## src/rtl/alu_job_sequencer_if.sv

```systemverilog
// ---------------------------------------------------------------------------
// alu_job_sequencer_if
//   Groups the two-requester job handshake and the memory-mapped ALU bus
//   used by alu_job_sequencer.
//
//   Requester side (two requesters, lane i in bits [i*W +: W]):
//     req_valid / req_ready : job handshake, accepted on valid & ready
//     req_a / req_b         : 8-bit operands per requester
//     req_op                : 3-bit op code per requester
//     rsp_valid             : one-cycle response pulse to the owning requester
//     rsp_result / rsp_err  : result and error flag, valid with rsp_valid
//   Memory bus side:
//     enable, rd_wr, addr, wr_data : write port into the ALU memory map
//     res_out                       : registered ALU result
//
//   Modports:
//     master : the sequencer
//     slave  : requesters + memory block (environment)
// ---------------------------------------------------------------------------
interface alu_job_sequencer_if #(
  parameter int DATA_WIDTH = 8,
  parameter int ADDR_WIDTH = 2,
  parameter int RES_WIDTH  = 16
);
  logic [1:0]              req_valid;
  logic [1:0]              req_ready;
  logic [2*DATA_WIDTH-1:0] req_a;
  logic [2*DATA_WIDTH-1:0] req_b;
  logic [5:0]              req_op;
  logic [1:0]              rsp_valid;
  logic [RES_WIDTH-1:0]    rsp_result;
  logic                    rsp_err;
  logic                    enable;
  logic                    rd_wr;
  logic [ADDR_WIDTH-1:0]   addr;
  logic [DATA_WIDTH-1:0]   wr_data;
  logic [RES_WIDTH-1:0]    res_out;

  modport master (
    input  req_valid, req_a, req_b, req_op, res_out,
    output req_ready, rsp_valid, rsp_result, rsp_err,
           enable, rd_wr, addr, wr_data
  );

  modport slave (
    output req_valid, req_a, req_b, req_op, res_out,
    input  req_ready, rsp_valid, rsp_result, rsp_err,
           enable, rd_wr, addr, wr_data
  );
endinterface

```

## src/rtl/alu_job_sequencer.sv

```systemverilog
// ---------------------------------------------------------------------------
// alu_job_sequencer
//   Bus master that runs jobs for two requesters on a 4x8 memory-mapped ALU
//   (A @0, B @1, OPERATION @2, EXECUTE @3, registered 16-bit res_out).
//   One job is in flight at a time; when both requesters are valid the grant
//   alternates round-robin, favouring requester 0 after reset.
//
//   Job flow: IDLE -> WR_A -> WR_B -> WR_OP -> WR_EXE -> WAIT -> CLR_EXE
//             -> RESP -> IDLE  (8 cycles per job)
//   Unsupported ops (5..7) go IDLE -> RESP with err=1, result=0, no bus use.
//
//   Ports:
//     clk : clock, all state on the rising edge
//     rst : asynchronous active-high reset
//     bus : alu_job_sequencer_if.master (requester handshake + memory bus)
//
//   req_ready is combinational (one-hot grant, IDLE only, low during rst).
//   All other outputs are registered and decoded from the next state.
// ---------------------------------------------------------------------------
module alu_job_sequencer #(
  parameter int DATA_WIDTH = 8,
  parameter int ADDR_WIDTH = 2,
  parameter int RES_WIDTH  = 16
) (
  input  logic                   clk,
  input  logic                   rst,
  alu_job_sequencer_if.master    bus
);

  localparam int OP_WIDTH = 3;

  localparam logic [ADDR_WIDTH-1:0] ADDR_A    = ADDR_WIDTH'(0);
  localparam logic [ADDR_WIDTH-1:0] ADDR_B    = ADDR_WIDTH'(1);
  localparam logic [ADDR_WIDTH-1:0] ADDR_OP   = ADDR_WIDTH'(2);
  localparam logic [ADDR_WIDTH-1:0] ADDR_EXE  = ADDR_WIDTH'(3);
  localparam logic [DATA_WIDTH-1:0] EXE_SET   = DATA_WIDTH'(1);
  localparam logic [DATA_WIDTH-1:0] EXE_CLEAR = DATA_WIDTH'(0);

  typedef enum logic [2:0] {
    S_IDLE    = 3'd0,
    S_WR_A    = 3'd1,
    S_WR_B    = 3'd2,
    S_WR_OP   = 3'd3,
    S_WR_EXE  = 3'd4,
    S_WAIT    = 3'd5,
    S_CLR_EXE = 3'd6,
    S_RESP    = 3'd7
  } state_t;

  // Ops 0..4 exist in the ALU; 5..7 are rejected without touching the bus.
  function automatic logic op_supported(input logic [OP_WIDTH-1:0] op);
    return (op <= 3'd4);
  endfunction

  // Division (op 4) by a zero divisor is flagged by the sequencer itself,
  // independent of the value the ALU leaves in res_out.
  function automatic logic div_by_zero(input logic [OP_WIDTH-1:0] op,
                                       input logic [DATA_WIDTH-1:0] b);
    return (op == 3'd4) && (b == '0);
  endfunction

  function automatic logic [1:0] owner_mask(input logic owner);
    return owner ? 2'b10 : 2'b01;
  endfunction

  state_t                 state_q, state_d;
  logic                   prio_q, prio_d;     // requester favoured on a tie
  logic                   owner_q, owner_d;   // requester owning the job
  logic [DATA_WIDTH-1:0]  a_q, a_d;
  logic [DATA_WIDTH-1:0]  b_q, b_d;
  logic [OP_WIDTH-1:0]    op_q, op_d;

  logic                   enable_q, enable_d;
  logic [ADDR_WIDTH-1:0]  addr_q, addr_d;
  logic [DATA_WIDTH-1:0]  wr_data_q, wr_data_d;
  logic [1:0]             rsp_valid_q, rsp_valid_d;
  logic [RES_WIDTH-1:0]   rsp_result_q, rsp_result_d;
  logic                   rsp_err_q, rsp_err_d;

  logic [1:0]             grant_s;

  // Round-robin grant; only offered in IDLE and never while reset is held.
  always_comb begin
    grant_s = 2'b00;
    if ((state_q == S_IDLE) && !rst) begin
      case (bus.req_valid)
        2'b01:   grant_s = 2'b01;
        2'b10:   grant_s = 2'b10;
        2'b11:   grant_s = prio_q ? 2'b10 : 2'b01;
        default: grant_s = 2'b00;
      endcase
    end else begin
      grant_s = 2'b00;
    end
  end

  assign bus.req_ready = grant_s;

  // Next-state logic: job latching, sequencing and response generation.
  always_comb begin
    state_d      = state_q;
    prio_d       = prio_q;
    owner_d      = owner_q;
    a_d          = a_q;
    b_d          = b_q;
    op_d         = op_q;
    rsp_valid_d  = 2'b00;
    rsp_result_d = '0;
    rsp_err_d    = 1'b0;

    case (state_q)
      S_IDLE: begin
        if (grant_s != 2'b00) begin
          owner_d = grant_s[1];
          prio_d  = ~grant_s[1];
          a_d     = grant_s[1] ? bus.req_a[2*DATA_WIDTH-1:DATA_WIDTH]
                               : bus.req_a[DATA_WIDTH-1:0];
          b_d     = grant_s[1] ? bus.req_b[2*DATA_WIDTH-1:DATA_WIDTH]
                               : bus.req_b[DATA_WIDTH-1:0];
          op_d    = grant_s[1] ? bus.req_op[5:3] : bus.req_op[2:0];
          if (op_supported(op_d)) begin
            state_d = S_WR_A;
          end else begin
            // Rejected op: answer right away with err=1 and a zero result.
            state_d     = S_RESP;
            rsp_valid_d = owner_mask(grant_s[1]);
            rsp_err_d   = 1'b1;
          end
        end else begin
          state_d = S_IDLE;
        end
      end
      S_WR_A:   state_d = S_WR_B;
      S_WR_B:   state_d = S_WR_OP;
      S_WR_OP:  state_d = S_WR_EXE;
      S_WR_EXE: state_d = S_WAIT;
      S_WAIT:   state_d = S_CLR_EXE;
      S_CLR_EXE: begin
        // res_out has been registered by the ALU during WAIT; capture it now.
        state_d      = S_RESP;
        rsp_valid_d  = owner_mask(owner_q);
        rsp_result_d = bus.res_out;
        rsp_err_d    = div_by_zero(op_q, b_q);
      end
      S_RESP:   state_d = S_IDLE;
      default:  state_d = S_IDLE;
    endcase
  end

  // Bus drive decoded from the next state so the registered outputs line up
  // with the state they belong to.
  always_comb begin
    enable_d  = 1'b0;
    addr_d    = ADDR_A;
    wr_data_d = '0;
    case (state_d)
      S_WR_A: begin
        enable_d  = 1'b1;
        addr_d    = ADDR_A;
        wr_data_d = a_d;
      end
      S_WR_B: begin
        enable_d  = 1'b1;
        addr_d    = ADDR_B;
        wr_data_d = b_d;
      end
      S_WR_OP: begin
        enable_d  = 1'b1;
        addr_d    = ADDR_OP;
        wr_data_d = {{(DATA_WIDTH-OP_WIDTH){1'b0}}, op_d};
      end
      S_WR_EXE: begin
        enable_d  = 1'b1;
        addr_d    = ADDR_EXE;
        wr_data_d = EXE_SET;
      end
      S_CLR_EXE: begin
        enable_d  = 1'b1;
        addr_d    = ADDR_EXE;
        wr_data_d = EXE_CLEAR;
      end
      default: begin
        enable_d  = 1'b0;
        addr_d    = ADDR_A;
        wr_data_d = '0;
      end
    endcase
  end

  // State, job and output registers; reset aborts any job with no response.
  always_ff @(posedge clk or posedge rst) begin
    if (rst) begin
      state_q      <= S_IDLE;
      prio_q       <= 1'b0;
      owner_q      <= 1'b0;
      a_q          <= '0;
      b_q          <= '0;
      op_q         <= '0;
      enable_q     <= 1'b0;
      addr_q       <= '0;
      wr_data_q    <= '0;
      rsp_valid_q  <= 2'b00;
      rsp_result_q <= '0;
      rsp_err_q    <= 1'b0;
    end else begin
      state_q      <= state_d;
      prio_q       <= prio_d;
      owner_q      <= owner_d;
      a_q          <= a_d;
      b_q          <= b_d;
      op_q         <= op_d;
      enable_q     <= enable_d;
      addr_q       <= addr_d;
      wr_data_q    <= wr_data_d;
      rsp_valid_q  <= rsp_valid_d;
      rsp_result_q <= rsp_result_d;
      rsp_err_q    <= rsp_err_d;
    end
  end

  assign bus.enable     = enable_q;
  assign bus.rd_wr      = 1'b0;
  assign bus.addr       = addr_q;
  assign bus.wr_data    = wr_data_q;
  assign bus.rsp_valid  = rsp_valid_q;
  assign bus.rsp_result = rsp_result_q;
  assign bus.rsp_err    = rsp_err_q;

endmodule

```

## src/flat_wrapper.sv

```systemverilog
// flat-port wrapper written by rule: the top's interface ports become plain ports
module alu_job_sequencer_flat 
#(
  parameter int DATA_WIDTH = 8,
  parameter int ADDR_WIDTH = 2,
  parameter int RES_WIDTH  = 16
)
  (clk, rst, bus_req_valid, bus_req_a, bus_req_b, bus_req_op, bus_res_out, bus_req_ready, bus_rsp_valid, bus_rsp_result, bus_rsp_err, bus_enable, bus_rd_wr, bus_addr, bus_wr_data);
  alu_job_sequencer_if #(.DATA_WIDTH(DATA_WIDTH), .ADDR_WIDTH(ADDR_WIDTH), .RES_WIDTH(RES_WIDTH)) bus_i ();
  input  logic clk;
  input  logic rst;
  input wire logic [$bits(bus_i.req_valid)-1:0] bus_req_valid;
  input wire logic [$bits(bus_i.req_a)-1:0] bus_req_a;
  input wire logic [$bits(bus_i.req_b)-1:0] bus_req_b;
  input wire logic [$bits(bus_i.req_op)-1:0] bus_req_op;
  input wire logic [$bits(bus_i.res_out)-1:0] bus_res_out;
  output wire logic [$bits(bus_i.req_ready)-1:0] bus_req_ready;
  output wire logic [$bits(bus_i.rsp_valid)-1:0] bus_rsp_valid;
  output wire logic [$bits(bus_i.rsp_result)-1:0] bus_rsp_result;
  output wire logic [$bits(bus_i.rsp_err)-1:0] bus_rsp_err;
  output wire logic [$bits(bus_i.enable)-1:0] bus_enable;
  output wire logic [$bits(bus_i.rd_wr)-1:0] bus_rd_wr;
  output wire logic [$bits(bus_i.addr)-1:0] bus_addr;
  output wire logic [$bits(bus_i.wr_data)-1:0] bus_wr_data;
  assign bus_i.req_valid = bus_req_valid;
  assign bus_i.req_a = bus_req_a;
  assign bus_i.req_b = bus_req_b;
  assign bus_i.req_op = bus_req_op;
  assign bus_i.res_out = bus_res_out;
  assign bus_req_ready = bus_i.req_ready;
  assign bus_rsp_valid = bus_i.rsp_valid;
  assign bus_rsp_result = bus_i.rsp_result;
  assign bus_rsp_err = bus_i.rsp_err;
  assign bus_enable = bus_i.enable;
  assign bus_rd_wr = bus_i.rd_wr;
  assign bus_addr = bus_i.addr;
  assign bus_wr_data = bus_i.wr_data;
  alu_job_sequencer #(.DATA_WIDTH(DATA_WIDTH), .ADDR_WIDTH(ADDR_WIDTH), .RES_WIDTH(RES_WIDTH)) u_core (.clk(clk), .rst(rst), .bus(bus_i));
endmodule
```

## config.mk

```make
export PLATFORM = ihp-sg13g2
export DESIGN_NAME = alu_job_sequencer_flat
export DESIGN_NICKNAME = d
export VERILOG_FILES = /design/src/rtl/alu_job_sequencer_if.sv /design/src/rtl/alu_job_sequencer.sv /design/src/flat_wrapper.sv
export SDC_FILE = /design/constraint.sdc
export NUM_CORES = 1
export LEC_CHECK = 0
export ABC_CLOCK_PERIOD_IN_PS = 2700
export BUFFER_PORTS_ARGS = -buffer_cell sg13g2_buf_2
export CORE_ASPECT_RATIO = 1.75
export CORE_UTILIZATION = 53
export DETAILED_ROUTE_END_ITERATION = 7
export PLACE_DENSITY_LB_ADDON = 0.3
export SKIP_LAST_GASP = 1
export SLEW_MARGIN = 10
export SYNTH_ARGS = -nofsm -noshare
export SYNTH_HDL_FRONTEND = slang
export SYNTH_SLANG_ARGS = --single-unit
```

## constraint.sdc

```tcl
create_clock -name clk -period 2.7 [get_ports clk]
set_clock_uncertainty 0.1 [all_clocks]
set_input_delay 0.27 -clock clk [delete_from_list [all_inputs] [get_ports clk]]
set_output_delay 0.27 -clock clk [all_outputs]
set_load 0.01 [all_outputs]
```

==> impl_metrics.json, run 1 <==
{
  "vias": 1983,
  "yosys.area.top_type_share_pct": 55.3,
  "path_clk_slew_ns": 0.04,
  "dr.pass1.iters": 4,
  "fmax_mhz": 648,
  "die-area_sq_um": 15300,
  "endpoint_kind": "output pin",
  "area_growth_pct": 23.7,
  "ys.flop_type": "dfrbpq_1",
  "worst_ep_arrival_time_ns": 1.17,
  "reg2reg_from": "u_core.prio_q",
  "ant_nets": 0,
  "gr-total-overflow": 0,
  "drive_above_1_share_pct": 28.8,
  "portBuffers": 89,
  "synth_top_area_cell": "dfrbpq_1",
  "period_minus_slack_ns": 1.54,
  "r2r-end": "u_core.bus.rsp_err",
  "relSlewSlack_pct": 88.3,
  "dp_hpwl_um": 7000,
  "register_area_sq_um": 2250,
  "num-fill-cells": 389,
  "initial_core_util_pct": 54.7,
  "synthDistinctLibCells": 26,
  "clock_sinks": 46,
  "finalNetCount": 405,
  "power.density_nw_per_um2": 419,
  "die_w_um": 101,
  "r2r_cells": 6,
  "antenna_found_initial": 0,
  "initialDrtViolationCount": 93,
  "grt_max_degree": 9,
  "yosysSeqAreaShare_pct": 55.3,
  "start_kind": "flop",
  "grt_usage_pct": 7.89,
  "synth_common_cells": "46 x dfrbpq_1, 28 x o21ai_1, 20 x and2_1",
  "multiInputGateArea_sq_um": 1610,
  "wirelength_um": 8330,
  "viasPerCell": 5.71,
  "htree_levels": 3,
  "leakage_nw": 177,
  "placementRows": 30,
  "clockBufferDepth": 2,
  "status": "complete, no violations",
  "ys_warn_count": 1,
  "hold_violations": 0,
  "peakVddDrop_mv": 3.11,
  "cts_resized": 0,
  "worst_ep_required_time_ns": 2.33,
  "pre_cts_ws_ns": 1.18,
  "holdCritPathClass": "in -> reg",
  "wire_per_inst_um": 24.0,
  "ios": 91,
  "syn_area_per_cell_sq_um": 17.0,
  "ys_top_cells_by_area": "dfrbpq_1 55%, o21ai_1 6.2%, a22oi_1 4.8%",
  "tritoncts": "done",
  "hold_depth": 2,
  "drv_fanout": 0,
  "fp.dieH_um": 151,
  "whs_endpoint": "u_core.bus.rsp_result[13]",
  "setup_viol": 0,
  "grt_pass1_vias": 1935,
  "path_max_fanout": 8,
  "hp-start": "bus_res_out[13]",
  "clkLatencyLatePin_ns": 0.22,
  "root_buffer": "buf_4",
  "drv_slew": 0,
  "insertedDiodeCount": 0,
  "gp_congestion": 0.544,
  "max_cap_viol_count": 0,
  "tap_cells": 0,
  "tightest_slew_ns": 0.294,
  "grt_setup_unrepaired": "no",
  "synth_cells": 240,
  "synth.cell_area_sq_um": 4080,
  "synthMostInstantiatedCell": "dfrbpq_1",
  "setup_slack_ns": 1.16,
  "post-cts-setup-buffer-count": 0,
  "cts_made_buffers": 9,
  "hold_buffers": 0,
  "fin_setup_tns_ns": 0,
  "rrSetupSlack_ns": 1.30,
  "syn-num-nets": 298,
  "grt_pass1_wl_um": 12800,
  "drc": 0,
  "path_class": "reg -> out",
  "synth_seq_cells": 46,
  "coreArea_sq_um": 7460,
  "fin_crit_sh_pct": 57.1
}
[logic make-up after synthesis]
| kind of cell | after synthesis | synth area share (%) |
|---|---|---|
| and+or+nand+nor | 111 | 25.1 |
| AOI/OAI and AO/OA | 54 | 13.2 |
| DFF | 46 | 55.3 |
| xor gates and xnor gates | 1 | 0.356 |
| buffers and inverters | 25 | 4.94 |
| other | 1 | 0.178 |
| muxes | 2 | 0.890 |
[layer usage]
metal   wire, um  vias to the layer above  track usage [%]
Metal2      4830                      871             23.2
Metal4       220                        0            0.201
Metal5         0                        -                0
Metal1         -                     1068                -
Metal3      3280                       44             10.4
[report_power, final]
| group | total (mW) | internal [mW] | switching, mW |
|---|---|---|---|
| sequential | 1.33 | 1.24 | 0.0864 |
| combinational | 0.532 | 0.254 | 0.278 |
| clock | 0.258 | 0.124 | 0.133 |
| total | 2.12 | 1.62 | 0.497 |
[worst max-delay path, cell delays in order (launching register included)]
cell	delay, ns
dfrbpq_1	0.20
nand2b_1	0.10
buf_1	0.16
nand3_1	0.29
inv_1	0.09
buf_2	0.10
[worst max-delay path by stage]
stage                          start                 end  slack [ns]  cells past startpoint
floorplan                        rst       u_core.b_q[0]        1.32                      1
global placement    bus_req_valid[0]  u_core.bus.rsp_err        1.23                      7
detailed placement  bus_req_valid[0]  u_core.bus.rsp_err        1.18                      7
CTS                    u_core.prio_q    bus_req_ready[1]        1.14                      5
global route           u_core.prio_q    bus_req_ready[1]        1.04                      5
finish                 u_core.prio_q    bus_req_ready[1]        1.16                      5
[state kept, by name, indices dropped and copies added, names as in the netlist]
signal,count
u_core.op_q,3
u_core.bus.rsp_result,16
u_core.owner_q,1
u_core.b_q,8
u_core.state_q,3
u_core.bus.rsp_valid,2
u_core.bus.enable,1
u_core.prio_q,1
u_core.bus.wr_data,8
u_core.bus.addr,2
u_core.bus.rsp_err,1
[cell type report]
cell class | instances | area share [%]
Clock buffer | 9 | 2.59
Clock inverter | 2 | 0.216
Inverter | 7 | 0.755
Multi-Input combinational cell | 168 | 32.0
Sequential cell | 46 | 44.7
Tie cell | 1 | 0.144
Timing Repair Buffer | 114 | 19.6
[per-stage QoR]
| stage | hold slack [ns] | util [%] | cell area (sq um) | power (mW) | instances |
|---|---|---|---|---|---|
| after global routing | 0.0602 | 67.6 | 5040 | 2.23 | 347 |
| final | 0.0898 | 67.6 | 5040 | 2.12 | 347 |
| after CTS | 0.0763 | 67.6 | 5040 | 2.13 | 347 |
| after floorplan | 0.172 | - | 4080 | 1.68 | 240 |
| after global placement | 0.196 | 65.7 | 4900 | 1.85 | 336 |
| after detailed placement | 0.200 | 65.7 | 4900 | 1.87 | 336 |
[placed cells by master (no fill, tap or decap)]
master / synthesis / final
buf_2: 0 / 89
nand3b_1: 6 / 6
or3_1: 1 / 1
buf_1: 16 / 25
nand3_1: 9 / 9
nor2b_1: 19 / 19
or4_1: 1 / 1
and2_1: 20 / 20
nor4_1: 2 / 2
nor3_1: 4 / 4
nor2_1: 10 / 10
a22oi_1: 18 / 18
nand2_1: 17 / 17
a21o_1: 5 / 5
inv_1: 7 / 9
nand4_1: 1 / 1
nand2b_1: 3 / 3
a21oi_1: 3 / 3
buf_4: 0 / 9
dfrbpq_1: 46 / 46
xor2_1: 1 / 1
or2_1: 15 / 15
nor4_2: 2 / 2
o21ai_1: 28 / 28
mux2_1: 2 / 2
tielo: 1 / 1
and3_1: 1 / 1
(Power assumes the default switching activity.)
==> run 2: changes to the inputs <==
Settings changed: ABC_CLOCK_PERIOD_IN_PS 2700 to 1400, CORE_UTILIZATION 53 to 45.
Clock period 2.7 ns to 1.4 ns, I/O delays scaled along.
==> run 2 against run 1 <==
Against the previous run: critical path depth is 1 lower; die area is 12% higher; clock power is 95% higher; power is 97% higher; design area is 8.5% higher; utilization is 4.4 points lower; combinational power is 100% higher; first-iteration DRC count is 42% higher; via count is 4.9% higher; non-clock buffer count is 30 higher; critical endpoint unchanged; highest routed layer unchanged.
==> impl_metrics.json, run 2 (synthesis results as in run 1) <==
{
  "fp.dieH_um": 161,
  "most-common-layout-cells": "91 x buf_2, 46 x dfrbpq_1, 31 x buf_1",
  "peakVddDrop_mv": 7.79,
  "fmax_mhz": 753,
  "max_cap_viol_count": 0,
  "leakage_nw": 230,
  "wirelength_um": 8870,
  "path_clk_slew_ns": 0.05,
  "holdCritPathClass": "in -> reg",
  "grt_setup_unrepaired": "yes",
  "placement.cell_area_sq_um": 4980,
  "grt_pass1_wl_um": 13700,
  "initial_core_util_pct": 47.1,
  "insertedDiodeCount": 0,
  "rrSetupSlack_ns": 0.18,
  "vias": 2081,
  "design_area_sq_um": 5470,
  "clock_power_share_pct": 12.1,
  "power.density_nw_per_um2": 760,
  "placementRows": 32,
  "dp_hpwl_um": 7000,
  "root_buffer": "buf_4",
  "ant_nets": 0,
  "cp_top_family": "simple AND/OR/NAND/NOR gates",
  "viasPerCell": 5.52,
  "largest_reg_flops": 16,
  "period_minus_slack_ns": 1.33,
  "drive_above_1_share_pct": 27.3,
  "fin_crit_sh_pct": 94.8,
  "crit_chain": "nor4_2 > nand3_1 > inv_1 > buf_2",
  "dr.pass1.iters": 4,
  "setup_viol": 0,
  "grt_usage_pct": 7.40,
  "coreArea_sq_um": 8650,
  "worst_ep_arrival_time_ns": 1.09,
  "hold_violations": 0,
  "pre_cts_ws_ns": 0.144,
  "clockBufferDepth": 2,
  "die_w_um": 107,
  "reg2reg_from": "u_core.state_q[2]",
  "htree_levels": 3,
  "final_common_cell": "buf_2",
  "wl_metal4_um": 370,
  "whs_endpoint": "u_core.bus.rsp_valid[1]",
  "status": "complete, no violations",
  "gr-total-overflow": 0,
  "wire_per_inst_um": 23.5,
  "hp-start": "bus_req_op[5]",
  "tritoncts": "done",
  "path_class": "reg -> out",
  "grt_pass1_vias": 2116,
  "die-area_sq_um": 17200,
  "finalNetCount": 435,
  "setup_slack_ns": 0.0723,
  "path_buf_inv": 2,
  "hold_depth": 3,
  "tap_cells": 0,
  "endpoint_kind": "output pin",
  "switching_share_pct": 23.6,
  "portBuffers": 89,
  "antenna_found_initial": 0,
  "net-switching-power_mw": 0.982,
  "relSlewSlack_pct": 87.3,
  "clock_sinks": 46,
  "grt_max_degree": 9,
  "tightest_slew_ns": 0.319,
  "r2r_cells": 5,
  "path_max_fanout": 5,
  "critPathSlowestCell": "nand3_1",
  "clkLatencyLatePin_ns": 0.23,
  "metal3WireLength_um": 3570,
  "seqPwrFrac_pct": 61.7,
  "internal-power_mw": 3.18,
  "ios": 91,
  "drv_slew": 0,
  "r2r-end": "u_core.b_q[5]",
  "drc": 0,
  "drv_fanout": 0,
  "cts_made_buffers": 9,
  "max_stage_delay_ns": 0.26,
  "worst_ep_required_time_ns": 1.16,
  "combPwrFrac_pct": 26.2,
  "wl_metal2_um": 4930,
  "fin_setup_tns_ns": 0,
  "area_growth_pct": 34.2,
  "initialDrtViolationCount": 132,
  "gp_congestion": 0.542,
  "start_kind": "flop"
}
## run 2: per-layer routing
layer	vias to the layer above	GRT usage [%]	share of wire [%]
Metal4	0	0	4.2
Metal5	-	0	0
Metal2	911	20.7	56
Metal3	46	9.93	40
Metal1	1124	-	-
## run 2: worst max-delay path by stage
stage,start,end,slack [ns],cells past startpoint
6_report,u_core.state_q[2],bus_req_ready[1],0.07,4
5_1_grt,u_core.state_q[2],bus_req_ready[1],-0.03,4
4_1_cts,u_core.state_q[1],bus_req_ready[1],0.02,4
3_5_place_dp,bus_req_valid[0],u_core.b_q[5],0.14,7
3_3_place_gp,bus_req_valid[0],u_core.bus.wr_data[1],0.16,8
2_1_floorplan,u_core.state_q[1],u_core.op_q[1],0.13,5
## run 2: repair_timing
item                                   4_1_cts  5_1_grt
hold buffers                                20        1
gates resized for setup                      0        0
endpoints found under the hold margin       18        1
setup endpoints to repair                    0        2
setup buffers                                0        1
## run 2: final cells by class
| cell class | instances | area (sq um) |
|---|---|---|
| timing repair buffer | 144 | 1420 |
| inverter | 7 | 38.1 |
| fill | 478 | 3180 |
| clock inverter | 2 | 10.9 |
| clock buffer | 9 | 131 |
| multi-input combinational | 168 | 1610 |
| tie | 1 | 7.26 |
| sequential | 46 | 2250 |
## run 2: tightest hold or removal path: stages
cell,delay (ns)
buf_2,0.06
o21ai_1,0.05
o21ai_1,0.05
## run 2: stage by stage
step                      cells  hold WS, ns  utilization [%]  power [mW]
after floorplan             240        0.127                -        3.24
after global placement      344        0.190             57.6        3.63
after detailed placement    344        0.191             57.6        3.65
after CTS                   375      0.00668             63.0        4.19
after global routing        377      0.00969             63.3        4.39
final                       377       0.0163             63.3        4.16
## run 2: power by group through the flow
stage	clock (mW)	combinational [mW]	sequential (mW)
2_1_floorplan	0	0.674	2.57
3_3_place_gp	0	1.04	2.59
3_5_place_dp	0	1.05	2.60
4_1_cts	0.520	1.09	2.57
5_1_grt	0.572	1.21	2.61
6_report	0.502	1.09	2.57
==> run 3: changes to the inputs <==
Settings changed: ABC_CLOCK_PERIOD_IN_PS 1400 to 1550, CORE_UTILIZATION 45 to 53.
Clock period 1.4 ns to 1.55 ns, I/O delays scaled along.
==> run 3 against run 2 <==
Against the previous run: global-route usage grew 0.88 points; sequential power down 10%; die area down 11%; critical endpoint is now bus_req_ready[0]; largest power group unchanged; register-to-register slack improved by 0.04 ns; power shrank 10%; largest cell class unchanged; critical path depth stayed put; clock-buffer cell count unchanged; via count fell by 2.5%; combinational power down 12%; design area decreased by 1.9%.
==> impl_metrics.json, run 3 (synthesis results as in run 1) <==
{
  "fp.dieH_um": 151,
  "clkLatencyLatePin_ns": 0.23,
  "clock_sinks": 46,
  "setup_slack_ns": 0.135,
  "fmax_mhz": 707,
  "coreArea_sq_um": 7460,
  "pre_cts_ws_ns": 0.221,
  "initial_core_util_pct": 54.7,
  "relSlewSlack_pct": 85.5,
  "placementRows": 30,
  "final_common_cell": "buf_2",
  "post-cts-setup-buffer-count": 0,
  "total_power_mw": 3.72,
  "hold_buffers": 16,
  "peakVddDrop_mv": 6.85,
  "r2r_cells": 4,
  "holdCritPathClass": "in -> reg",
  "ios": 91,
  "endpoint_kind": "output pin",
  "hold_depth": 3,
  "tap_cells": 0,
  "cts_made_buffers": 9,
  "drv_fanout": 0,
  "wl_metal2_um": 4850,
  "status": "complete, no violations",
  "setup_viol": 0,
  "worst_ep_arrival_time_ns": 1.16,
  "max_cap_viol_count": 0,
  "ant_nets": 0,
  "most-common-layout-cells": "90 x buf_2, 46 x dfrbpq_1, 28 x o21ai_1",
  "dp_hpwl_um": 6950,
  "leakage_nw": 165,
  "grt_max_degree": 9,
  "htree_levels": 3,
  "path_clk_slew_ns": 0.05,
  "finalNetCount": 426,
  "period_minus_slack_ns": 1.41,
  "design_area_sq_um": 5370,
  "metal3WireLength_um": 3360,
  "path_max_fanout": 6,
  "viasPerCell": 5.52,
  "portBuffers": 89,
  "drv_slew": 0,
  "wl_metal4_um": 480,
  "drive_above_1_share_pct": 27.7,
  "tightest_slew_ns": 0.364,
  "die-area_sq_um": 15300,
  "grt_setup_unrepaired": "no",
  "gr-total-overflow": 0,
  "cts_resized": 0,
  "power.density_nw_per_um2": 694,
  "tritoncts": "done",
  "die_w_um": 101,
  "insertedDiodeCount": 0,
  "fin_util_pct": 72.0,
  "grt_pass1_wl_um": 13400,
  "gp_congestion": 0.546,
  "hold_violations": 0,
  "initialDrtViolationCount": 118,
  "grt_usage_pct": 8.28,
  "root_buffer": "buf_4",
  "dr.pass1.iters": 4,
  "start_kind": "flop",
  "clockBufferDepth": 2,
  "fin_setup_tns_ns": 0,
  "wire_per_inst_um": 23.6,
  "vias": 2030,
  "worst_ep_required_time_ns": 1.29,
  "placement.cell_area_sq_um": 4950,
  "path_class": "reg -> out",
  "fin_crit_sh_pct": 91.3,
  "area_growth_pct": 31.7,
  "wirelength_um": 8700,
  "drc": 0,
  "antenna_found_initial": 0,
  "grt_pass1_vias": 2062,
  "largest_reg_flops": 16
}
==> run 3: cell types whose count changed in the layout (fill, tap and decap cells not counted) <==
cell | previous run | this run
buf_1 | 31 | 27
buf_2 | 91 | 90
dlygate4sd3_1 | 21 | 17
==> run 3: path summary, 6_finish.rpt <==
path	startpoint	to	slack [ns]
hold / removal	bus_req_b[10]	u_core.b_q[2]	0.02
max in group asynchronous	rst	u_core.bus.rsp_result[15]	0.74
setup reg to reg	u_core.state_q[2]	u_core.bus.rsp_err	0.22
hold reg to reg	u_core.op_q[2]	u_core.op_q[2]	0.21
min in group asynchronous	rst	u_core.owner_q	0.15
setup / recovery	u_core.state_q[2]	bus_req_ready[0]	0.14
==> run 3: report_power, final <==
group	switching, mW	total [mW]	internal, mW
logic	0.484	0.958	0.474
clock network	0.237	0.454	0.217
registers	0.154	2.31	2.16
total	0.875	3.72	2.85
==> run 3: final cells by class <==
cell class / count / area (sq um)
tie cells: 1 / 7.26
clock inverters: 2 / 10.9
fillers: 360 / 2090
clock buffers: 9 / 131
inverters: 7 / 38.1
multi-input cells: 168 / 1610
repair buffers: 135 / 1310
flip-flops and latches: 46 / 2250
==> run 3: worst max-delay path: stages (launching register included) <==
cell and delay [ns]:
dfrbpq_1 0.23, nor4_2 0.23, nand3_1 0.28, inv_1 0.09, buf_2 0.10
==> run 3: layer usage <==
metal	vias to the layer above	global-route usage [%]	part of all wire, %
Metal2	869	23.9	56
Metal4	0	0.537	5.5
Metal3	53	11.0	39
Metal1	1108	-	-
Metal5	-	0	0
==> run 3: metrics by stage <==
stage	hold slack, ns	cells
after detailed placement	0.193	340
after global placement	0.194	340
final	0.0214	368
after CTS	0.00864	367
after floorplan	0.142	240
after global routing	0.00327	368
